## src/rtl/regfile_port_arbiter.sv

```systemverilog
// Shares the register file's write port and read port B between the core pipeline and a
// debug/loader requester. The core has priority; debug is forced through after STARVE_LIMIT cycles.
module regfile_port_arbiter #(
   parameter int unsigned STARVE_LIMIT = 8,
   parameter logic [4:0]  ZERO_REG     = 5'd31
) (
   input  logic        clk,
   input  logic        rst_n,
   input  logic [4:0]  core_ra,
   input  logic [4:0]  core_rb,
   input  logic [4:0]  core_rc,
   input  logic        core_ra2sel,
   input  logic        core_rd_en,
   input  logic        core_we,
   input  logic [31:0] core_wd,
   output logic        core_stall,
   input  logic        dbg_req,
   input  logic        dbg_we,
   input  logic [4:0]  dbg_addr,
   input  logic [31:0] dbg_wdata,
   output logic        dbg_gnt,
   output logic        dbg_rvalid,
   output logic [31:0] dbg_rdata,
   output logic [4:0]  rf_ra,
   output logic [4:0]  rf_rb,
   output logic [4:0]  rf_rc,
   output logic        rf_werf,
   output logic        rf_ra2sel,
   output logic [31:0] rf_wd,
   input  logic [31:0] rf_rd2
);

   typedef enum logic [1:0] {IDLE, ACCESS, RESP} state_t;

   localparam logic [7:0] LIMIT_M1 = 8'(STARVE_LIMIT - 1);

   state_t      state;
   logic [7:0]  starve_cnt;
   logic        lat_we;
   logic [4:0]  lat_addr;
   logic [31:0] lat_wdata;
   logic        core_busy;
   logic        grant;

   assign core_busy = core_we | core_rd_en;
   assign grant     = dbg_req & (~core_busy | (starve_cnt == LIMIT_M1));

   always_ff @(posedge clk) begin
      if (!rst_n) begin
         state      <= IDLE;
         starve_cnt <= '0;
         dbg_gnt    <= 1'b0;
         dbg_rvalid <= 1'b0;
         dbg_rdata  <= '0;
         core_stall <= 1'b0;
         lat_we     <= 1'b0;
         lat_addr   <= '0;
         lat_wdata  <= '0;
      end else begin
         case (state)
            IDLE: begin
               dbg_rvalid <= 1'b0;
               if (grant) begin
                  state      <= ACCESS;
                  lat_we     <= dbg_we;
                  lat_addr   <= dbg_addr;
                  lat_wdata  <= dbg_wdata;
                  starve_cnt <= '0;
                  dbg_gnt    <= 1'b1;
                  core_stall <= 1'b1;
               end else if (dbg_req) begin
                  if (starve_cnt != LIMIT_M1)
                     starve_cnt <= starve_cnt + 8'd1;
               end else begin
                  starve_cnt <= '0;
               end
            end
            ACCESS: begin
               state      <= RESP;
               dbg_gnt    <= 1'b0;
               core_stall <= 1'b0;
               dbg_rvalid <= 1'b1;
               // Zero-register accesses report 0 whether read or write echo.
               if (lat_addr == ZERO_REG)
                  dbg_rdata <= '0;
               else if (lat_we)
                  dbg_rdata <= lat_wdata;
               else
                  dbg_rdata <= rf_rd2;
            end
            RESP: begin
               state      <= IDLE;
               dbg_rvalid <= 1'b0;
            end
            default: begin
               state      <= IDLE;
               dbg_gnt    <= 1'b0;
               core_stall <= 1'b0;
               dbg_rvalid <= 1'b0;
            end
         endcase
      end
   end

   always_comb begin
      rf_ra     = core_ra;
      rf_rb     = core_rb;
      rf_rc     = core_rc;
      rf_ra2sel = core_ra2sel;
      rf_wd     = core_wd;
      rf_werf   = core_we;
      if (state == ACCESS) begin
         rf_rb     = lat_addr;
         rf_rc     = lat_addr;
         rf_ra2sel = 1'b0;
         rf_wd     = lat_wdata;
         rf_werf   = lat_we & (lat_addr != ZERO_REG);
      end
      if (!rst_n)
         rf_werf = 1'b0;
   end

endmodule

```

## config.mk

```make
export PLATFORM = ihp-sg13g2
export DESIGN_NAME = regfile_port_arbiter
export DESIGN_NICKNAME = d
export VERILOG_FILES = /design/src/rtl/regfile_port_arbiter.sv
export SDC_FILE = /design/constraint.sdc
export NUM_CORES = 1
export LEC_CHECK = 0
export ABC_AREA = 1
export BUFFER_PORTS_ARGS = -buffer_cell sg13g2_buf_4
export CORE_MARGIN = 25
export CORE_UTILIZATION = 29
export CTS_BUF_LIST = sg13g2_buf_4 sg13g2_buf_8
export DETAILED_ROUTE_END_ITERATION = 16
export SYNTH_ARGS = -nofsm -noshare
export SYNTH_HDL_FRONTEND = slang
export SYNTH_SLANG_ARGS = --single-unit
```

## constraint.sdc

```tcl
create_clock -name clk -period 2.25 [get_ports clk]
set_clock_uncertainty 0.1 [all_clocks]
set_input_delay 0.225 -clock clk [delete_from_list [all_inputs] [get_ports clk]]
set_output_delay 0.225 -clock clk [all_outputs]
set_load 0.02 [all_outputs]
```

==> out/qor.csv, run 1 <==
stage,metric,value,unit
finish,synthToLayoutAreaGrowth,44.17,%
route,post_drt_wl_per_cell,27.31,µm
clock_network,clkTransAtPathRegs,0.03,ns
sta,setup_viol,0,
logic_synthesis,ys_ff_latch,82,
finish,antenna_cells,0,
critical_path,path_buf_inv,4,
finish,num-fill-cells,1805,
sta,drv_fanout,1,
die,die_h,221.4,µm
sta,post-route-period-util,77.11,%
critical_path,critPathMostFrequentCell,buf_1,
die,fp.coreArea,0.02842,mm²
route,final_antenna_net_count,0,
critical_path,crit_fanout,8,
clock_network,cts-resized-gates,0,
finish,final_common_cell,buf_4,
logic_synthesis,syn_area_per_cell,15.96,µm²
sta,slew_violations,0,
grt,grt_usage,6.347,%
clock_network,cts_buffer_depth,2,
grt,grt_max_degree,17,
worst_hold_path,hold_class,input port to flip-flop,
clock_network,cts_buffers,17,
finish,final_cells,851,
route,drc_errors,0,
logic_synthesis,yosysWarnings,1,
pwr,peakVddDrop,2.907,mV
critical_path,critPathKind,flip-flop to primary output,
run_status,status,"complete, but fails checks",
route,via_per_inst,4.946,
logic_synthesis,netlist_area,0.008524,mm²
finish,most-common-layout-cells,"buf_4, dfrbpq_1, tiehi, o21ai_1, nand2_1",
clock_network,clk_latency,0.23,ns
place,gp_congestion,0.5577,
grt,globalRouteOverflowTotal,0,
die,ios,207,
critical_path,cp.arrival,1.41,ns
run_status,violations,fanout limit,
pwr,p_leak,1.078,µW
finish,nNetsFinal,962,
route,drt_first_pass_iters,4,
clock_network,cts_max_level,4,
critical_path,crit_family,buffers and inverters,
critical_path,slowest_stage,buf_1,
clock_network,cts_sinks,82,
sta,setup_tns,0,ns
sta,rsz0062_at_grt,false,
grt,grt_pass1_wl,33340,µm
die,die-width,221.4,µm
route,vias,4209,
die,rows,44,
logic_synthesis,synth.distinct_cells,28,
critical_path,path_cells,"inv_1, nor2_2, buf_1, buf_1, mux2_1, buf_4",
grt,first_global_vias,4525,
place,placed_cells,820,
sta,worstMarginPinSlew,0.2613,ns
place,io_buffers,196,
grt,antenna_found_initial,0,
logic_synthesis,synthFlopType,dfrbpq_1,
job,maxCapViolCount,0,
logic_synthesis,ys_seq_area_share,47.13,%
die,taps,0,
sta,holdWs,0.07434,ns
finish,drive_gt1_share,31.26,%
logic_synthesis,synthesis.instances,534,
pwr,powerDensity,284.6,mW/mm²
clock_network,cts_root_buffer,buf_8,
place,hpwl,19710,µm
die,start_util,29.99,%
clock_network,postCtsSetupRepairBufs,0,
clock_network,cts_tree,done,
critical_path,worstSetupEndpointType,primary output,
route,drt-initial-drc-count,162,
critical_path,critPathMaxStageDelay,0.26,ns
sta,period_needed,1.735,ns
sta,relSlewSlack,89.58,%
die,fp.dieArea,0.04904,mm²
critical_path,critPathLaunchType,flip-flop,
sta,fmax,0.5764,GHz
clock_network,cts_hold_buffers,0,
sta,hold_violations,0,
route,wl,23250,µm
critical_path,critPathRequiredTime,1.92,ns
[power breakdown]
| group | total, µW | internal (µW) | switching [µW] |
|---|---|---|---|
| Clock | 974 | 569 | 404 |
| Combinational | 458 | 253 | 205 |
| Sequential | 2070 | 2040 | 28.3 |
| Total | 3500 | 2860 | 638 |
[metrics by stage]
step                power [µW]  util [%]  setup slack (ns)  area, µm²
detailed placement        2546     41.56            0.7513      11810
global placement          2543     41.56            0.7236      11810
global route              3630     43.24            0.3629      12290
floorplan                 2322         -             1.077       9112
finish                    3497     43.24            0.5150      12290
CTS                       3527     43.24            0.4826      12290
[kinds of logic (layout without fill, tap and decap cells)]
kind of cell / after synthesis / count (layout) / synth area share [%]
AO/OA/AOI/OAI: 78 / 78 / 8.322
XOR/XNOR: 2 / 2 / 0.3406
buffers and inverters: 64 / 300 / 7.642
flip-flops: 82 / 82 / 47.13
multiplexers: 32 / 32 / 6.811
other: 1 / 82 / 0.08514
AND/OR/NAND/NOR: 275 / 275 / 29.67
[layout make-up]
| class | count | area (µm²) | area share [%] |
|---|---|---|---|
| Multi-Input combinational cell | 387 | 3848 | 31.32 |
| Clock inverter | 14 | 76.20 | 0.6201 |
| Inverter | 20 | 119.8 | 0.9745 |
| Sequential cell | 82 | 4017 | 32.69 |
| Tie cell | 82 | 595.1 | 4.843 |
| Clock buffer | 17 | 401.0 | 3.263 |
| Timing Repair Buffer | 249 | 3231 | 26.30 |
[routing by layer]
metal	global-route usage, %	vias to the layer above	routed length, µm
Metal5	0	-	0
Metal4	0	0	58
Metal3	10.06	19	10130
Metal2	15.95	1826	13050
Metal1	-	2364	-
[tightest hold or removal path, cell delays in order]
cell     delay [ns]
buf_4          0.07
nand2_1        0.04
nor2_1         0.03
[Yosys cell counts (2+ instances only)]
library cell   n  area [µm²]
mux2_1        32       580.6
inv_2          3       21.77
buf_4          6       87.09
nor2b_2        2       25.40
nor2_1        54       391.9
nor3_1         2       18.14
inv_1         16       87.09
dfrbpq_1      82        4017
buf_16         2       90.72
nand3_1       35       317.5
xnor2_1        2       29.03
nand2_1       57       413.7
o21ai_1       74       671.3
nor2_2        42       457.2
buf_2          6       54.43
nor2b_1        5       45.36
buf_8          5       117.9
nand3b_1      38       482.6
nand2_2        3       32.66
nand2b_1      34       308.4
buf_1         25       181.4
a21oi_1        3       27.22
[sequential cells by signal (all words and copies together), names as in the netlist]
register and count:
dbg_rvalid 1, dbg_gnt 1, lat_we 1, starve_cnt 8
lat_wdata 32, dbg_rdata 32, state 2, lat_addr 5
[worst paths after layout]
check	to	cells after the start	slack, ns	start
max	rf_wd[16]	6	0.52	state[0]
min	lat_addr[4]	3	0.07	rst_n
max reg2reg	lat_wdata[16]	9	0.78	state[1]
min reg2reg	dbg_rdata[20]	2	0.19	dbg_rdata[20]
Note: power is estimated with default switching activity, not from simulation.
==> run 2: changes to the inputs <==
==> constraint.sdc (replaced) <==
create_clock -name clk -period 1.7 [get_ports clk]
set_clock_uncertainty 0.1 [all_clocks]
set_input_delay 0.17 -clock clk [delete_from_list [all_inputs] [get_ports clk]]
set_output_delay 0.17 -clock clk [all_outputs]
set_load 0.02 [all_outputs]
==> run 2 against run 1 <==
The run still ends with fanout limit unresolved. Sequential cell count did not move. Total power rose by 33%. Wire length rose by 0.74%. First-iteration DRC count fell by 2.5%. Final cell count rose by 0.47%. Sequential share of layout area fell by 0.096 points. Non-clock buffer count rose by 4. Combinational power rose by 32%. Count of clock-buffer cells in the layout did not move. Final area rose by 0.30%. Via count rose by 0.86%. Register-to-register slack got worse by 0.44 ns. Critical path type unchanged. Highest routed layer unchanged.
==> out/qor.csv, run 2 (synthesis results as in run 1) <==
stage,metric,value,unit,change
route,wl,23420,µm,+0.74%
die,fp.coreArea,0.02842,mm²,unchanged
clock_network,cts_sinks,82,,unchanged
route,drt_first_pass_iters,6,,+2
job,maxCapViolCount,0,,unchanged
place,hpwl,19810,µm,+0.51%
sta,relSlewSlack,89.40,%,-0.18 points
clock_network,clkTransAtPathRegs,0.03,ns,about the same
route,final_antenna_net_count,0,,unchanged
critical_path,critPathRequiredTime,1.43,ns,-0.49 ns
pwr,peakVddDrop,5.665,mV,+95%
clock_network,clk_latency,0.23,ns,about the same
worst_hold_path,hp-start,rst_n,,
pwr,p_leak,1.077,µW,about the same
sta,setup_viol,0,,unchanged
run_status,violations,fanout limit,,
worst_hold_path,hold_class,input port to flip-flop,,
clock_network,cts_max_level,4,,unchanged
clock_network,postCtsSetupRepairBufs,0,,unchanged
sta,drv_fanout,1,,unchanged
die,die-width,221.4,µm,unchanged
finish,drive_gt1_share,31.58,%,+0.32 points
pwr,powerDensity,376.3,mW/mm²,+32%
critical_path,crit_fanout,7,,-1
critical_path,r2r_start,state[1],,
run_status,status,"complete, but fails checks",,
place,dpl_worst_slack,0.3605,ns,-0.3908 ns
place,io_buffers,196,,unchanged
die,ios,207,,unchanged
clock_network,cts_buffer_depth,2,,unchanged
grt,globalRouteOverflowTotal,0,,unchanged
clock_network,cts-resized-gates,0,,unchanged
critical_path,cp.arrival,1.27,ns,-0.14 ns
critical_path,critPathLaunchType,flip-flop,,
finish,final_common_cell,buf_4,,
sta,worstMarginPinSlew,0.2658,ns,+0.004598 ns
die,die_h,221.4,µm,unchanged
grt,grt_max_degree,17,,unchanged
finish,synthToLayoutAreaGrowth,44.59,%,
sta,post-route-period-util,90.87,%,
sta,setup_slack,0.1553,ns,-0.3597 ns
die,taps,0,,unchanged
finish,antenna_cells,0,,unchanged
sta,slew_violations,0,,unchanged
sta,setup_tns,0,ns,unchanged
place,gp_congestion,0.5607,,+0.54%
finish,nNetsFinal,966,,+0.42%
grt,grt_pass1_wl,33340,µm,about the same
finish,top_regs,"dbg_rdata (32), lat_wdata (32), starve_cnt (8)",,
clock_network,cts_tree,done,,
die,start_util,29.99,%,unchanged
grt,antenna_found_initial,0,,unchanged
route,post_drt_wl_per_cell,27.39,µm,+0.27%
critical_path,critPathKind,flip-flop to primary output,,
die,fp.dieArea,0.04904,mm²,unchanged
sta,holdWs,0.02147,ns,-0.05287 ns
route,vias,4245,,+0.86%
sta,rsz0062_at_grt,false,,
clock_network,cts_buffers,17,,unchanged
route,via_per_inst,4.965,,+0.38%
grt,first_global_vias,4472,,-1.2%
critical_path,worstSetupEndpointType,primary output,,
grt,grt_usage,6.305,%,-0.042 points
sta,period_needed,1.545,ns,
route,drt-initial-drc-count,158,,-2.5%
critical_path,cp-startpoint,state[0],,
sta,fmax,0.6474,GHz,
clock_network,cts_hold_buffers,0,,unchanged
finish,most-common-layout-cells,"buf_4, dfrbpq_1, tiehi, o21ai_1, nand2_1",,
route,drc_errors,0,,unchanged
clock_network,cts_root_buffer,buf_8,,
sta,hold_violations,0,,unchanged
pwr,p_total,4638,µW,+33%
die,rows,44,,unchanged
-- run 2: cell count changes in the layout (fill, tap and decap cells not counted) --
cell / change
buf_2: +4
-- run 2: power by group --
part / total (µW) / internal, µW / switching, µW
Combinational: 606 / 336 / 270
Sequential: 2730 / 2700 / 39.1
Clock: 1300 / 753 / 544
Total: 4640 / 3780 / 853
-- run 2: routing by layer --
layer / up-vias / routed length, µm / global-route usage, %
Metal1: 2369 / - / -
Metal4: 0 / 324 / 0.1716
Metal2: 1850 / 12890 / 15.87
Metal3: 26 / 10200 / 9.840
Metal5: - / 0 / 0
-- run 2: area by class of cell --
class,instances,area (µm²)
multi-input cells,387,3848
repair buffers,253,3268
tie cells,82,595.1
inverters,20,119.8
clock inverters,14,76.20
clock buffers,17,401.0
flip-flops and latches,82,4017
fillers,1797,16100
-- run 2: stage by stage --
step | area [µm²] | instances | utilization [%]
after detailed placement | 11850 | 824 | 41.68
after floorplan | 9112 | 615 | -
final | 12330 | 855 | 43.37
after CTS | 12320 | 855 | 43.36
after global placement | 11850 | 824 | 41.68
after global routing | 12330 | 855 | 43.37
-- run 2: critical path: stages, from the launching register on --
cell and delay, ns:
dfrbpq_1 0.19, inv_1 0.06, nor2_2 0.08, buf_2 0.13, buf_1 0.14, buf_1 0.16
nand2_1 0.10, o21ai_1 0.06, buf_4 0.13
-- run 2: path summary, 6_finish.rpt --
check / to / cells after the start / slack [ns]
worst max-delay path: rf_rc[2] / 8 / 0.16
worst min-delay path: lat_addr[4] / 3 / 0.02
worst max register to register: lat_wdata[17] / 8 / 0.34
worst min register to register: dbg_rdata[31] / 2 / 0.19
==> run 3: changes to the inputs <==
--- a/config.mk
+++ b/config.mk
@@ -11,6 +11,7 @@
 export CORE_UTILIZATION = 29
 export CTS_BUF_LIST = sg13g2_buf_4 sg13g2_buf_8
 export DETAILED_ROUTE_END_ITERATION = 16
+export RECOVER_POWER = 100
 export SYNTH_ARGS = -nofsm -noshare
 export SYNTH_HDL_FRONTEND = slang
 export SYNTH_SLANG_ARGS = --single-unit
==> run 3 against run 2 <==
The flow still finishes with violations (fanout limit). Wire length barely moved. Critical path depth rose by 1. Non-clock buffer count unchanged. Via count is essentially flat. Sequential share of layout area grew 1.6 points. Total power fell by 1.3%. Worst hold slack got worse by 0.0020 ns.
==> out/qor.csv, run 3 (synthesis results as in run 1) <==
stage,metric,value,unit,change
finish,nNetsFinal,966,,unchanged
place,io_buffers,196,,unchanged
sta,drv_fanout,1,,unchanged
die,ios,207,,unchanged
place,hpwl,19810,µm,unchanged
critical_path,r2r_start,state[1],,
route,drt_first_pass_iters,6,,unchanged
clock_network,cts_tree,done,,
die,start_util,29.99,%,unchanged
clock_network,cts_hold_buffers,0,,unchanged
die,rows,44,,unchanged
clock_network,cts_sinks,82,,unchanged
grt,grt_usage,6.305,%,unchanged
finish,final_common_cell,buf_1,,
sta,fmax,0.6457,GHz,-0.26%
critical_path,critPathLaunchType,flip-flop,,
critical_path,cp.arrival,1.56,ns,+0.29 ns
die,die_h,221.4,µm,unchanged
sta,relSlewSlack,88.06,%,-1.3 points
die,die-width,221.4,µm,unchanged
place,gp_congestion,0.5607,,unchanged
finish,top_regs,"dbg_rdata (32), lat_wdata (32), starve_cnt (8)",,
sta,worstMarginPinSlew,0.2994,ns,+0.03350 ns
critical_path,reg2reg_to,lat_wdata[25],,
clock_network,cts_root_buffer,buf_8,,
critical_path,critPathRequiredTime,1.71,ns,+0.28 ns
route,vias,4249,,+0.094%
route,drc_errors,0,,unchanged
worst_hold_path,hold_depth,3,,unchanged
clock_network,cts_max_level,4,,unchanged
sta,post-route-period-util,91.11,%,+0.24 points
route,dr_wl_metal3,10240,µm,+0.33%
die,taps,0,,unchanged
clock_network,clk_latency,0.23,ns,about the same
route,wl_metal2,12950,µm,+0.48%
clock_network,cts_buffers,17,,unchanged
route,wl,23430,µm,about the same
grt,antenna_found_initial,0,,unchanged
route,final_antenna_net_count,0,,unchanged
finish,synthToLayoutAreaGrowth,37.72,%,
grt,grt_max_degree,17,,unchanged
critical_path,critPathKind,flip-flop to flip-flop,,
sta,setup_tns,0,ns,unchanged
critical_path,crit_fanout,7,,unchanged
critical_path,critPathMaxStageDelay,0.25,ns,+0.06 ns
clock_network,postCtsSetupRepairBufs,0,,unchanged
finish,antenna_cells,0,,unchanged
grt,first_global_vias,4472,,unchanged
route,post_drt_wl_per_cell,27.40,µm,about the same
sta,period_needed,1.549,ns,+0.004098 ns
die,fp.dieArea,0.04904,mm²,unchanged
run_status,violations,fanout limit,,
run_status,status,"complete, but fails checks",,
critical_path,ff2ff_setup_slack,0.15,ns,-0.19 ns
route,drt-initial-drc-count,116,,-27%
die,fp.coreArea,0.02842,mm²,unchanged
clock_network,cts_buffer_depth,2,,unchanged
pwr,peakVddDrop,6.528,mV,+15%
critical_path,path_cells,"nor2_1, inv_2, nor2b_2, nand2_1, inv_2, buf_1, buf_1, nor2_2, nor2_2",,
finish,postLayoutCellArea,0.01174,mm²,-4.8%
finish,drive_gt1_share,21.05,%,-11 points
critical_path,cp-startpoint,state[1],,
finish,most-common-layout-cells,"buf_1, buf_4, dfrbpq_1, tiehi, o21ai_1",,
sta,slew_violations,0,,unchanged
job,maxCapViolCount,0,,unchanged
sta,hold_violations,0,,unchanged
place,place_area,0.01185,mm²,unchanged
route,routed-wl-metal4,239,µm,-26%
pwr,p_leak,1.091,µW,+1.2%
sta,setup_viol,0,,unchanged
critical_path,r2r_cells,9,,+1
critical_path,slowest_stage,nor2_1,,
critical_path,worstSetupEndpointType,flip-flop,,
finish,num-fill-cells,1865,,+3.8%
grt,grt_pass1_wl,33340,µm,unchanged
worst_hold_path,hold_class,input port to flip-flop,,
route,via_per_inst,4.970,,about the same
sta,rsz0062_at_grt,false,,
grt,globalRouteOverflowTotal,0,,unchanged
pwr,powerDensity,390.2,mW/mm²,+3.7%
critical_path,endpoint,lat_wdata[25],,
clock_network,clkTransAtPathRegs,0.03,ns,about the same
## run 3: cell types whose count changed in the layout (fill, tap and decap cells not counted)
cell	previous run	this run
buf_1	52	126
buf_2	5	3
nand2_2	3	1
inv_4	1	0
buf_4	196	124
nor2_2	42	29
inv_1	30	31
nand2_1	57	59
nor2_1	54	67
## run 3: cell type report
class,instances,area (µm²),area share (%)
Sequential cell,82,4017,34.22
Multi-Input combinational cell,387,3794,32.32
Timing Repair Buffer,253,2742,23.35
Tie cell,82,595.1,5.070
Clock buffer,17,401.0,3.416
Inverter,20,114.3,0.9737
Clock inverter,14,76.20,0.6491
## run 3: what timing repair did
item | CTS | global route
resized for setup | 0 | 1
endpoints found under the hold margin | 0 | 0
setup endpoints to repair | 0 | 1
## run 3: worst max-delay path: cells and delay by family (launching register included)
kind,cells,cell delay [ns]
AND/OR/NAND/NOR,5,0.59
flip-flops,1,0.18
buffers and inverters,4,0.55
## run 3: worst min path at each step
stage | startpoint | endpoint | slack (ns)
after floorplan | lat_wdata[0] | lat_wdata[0] | 0.19
after global placement | dbg_rdata[13] | dbg_rdata[13] | 0.19
after detailed placement | dbg_rdata[29] | dbg_rdata[29] | 0.19
after CTS | rst_n | lat_addr[4] | 0.02
after global routing | rst_n | lat_addr[4] | 0.02
final | rst_n | lat_addr[4] | 0.02
## run 3: report_power, final
group / switching [µW] / internal, µW
combinational: 265 / 287
clock: 543 / 753
sequential: 36.1 / 2700
## run 3: per-stage QoR
stage                     worst slack (ns)  hold WS, ns  power (µW)  utilization, %  instances
after floorplan                     0.5816       0.1936        3073               -        615
after global placement              0.3927       0.1876        3365           41.68        824
after detailed placement            0.3605       0.1898        3370           41.68        824
after CTS                           0.1144      0.01736        4679           43.36        855
after global routing              0.005837      0.01587        4745           41.30        855
final                               0.1512      0.01951        4580           41.30        855
## run 3: routing by layer
| layer | GRT usage, % | vias to the layer above | part of all wire, % |
|---|---|---|---|
| Metal3 | 9.840 | 23 | 44 |
| Metal4 | 0.1716 | 0 | 1.0 |
| Metal1 | - | 2370 | - |
| Metal5 | 0 | - | 0 |
| Metal2 | 15.87 | 1856 | 55 |
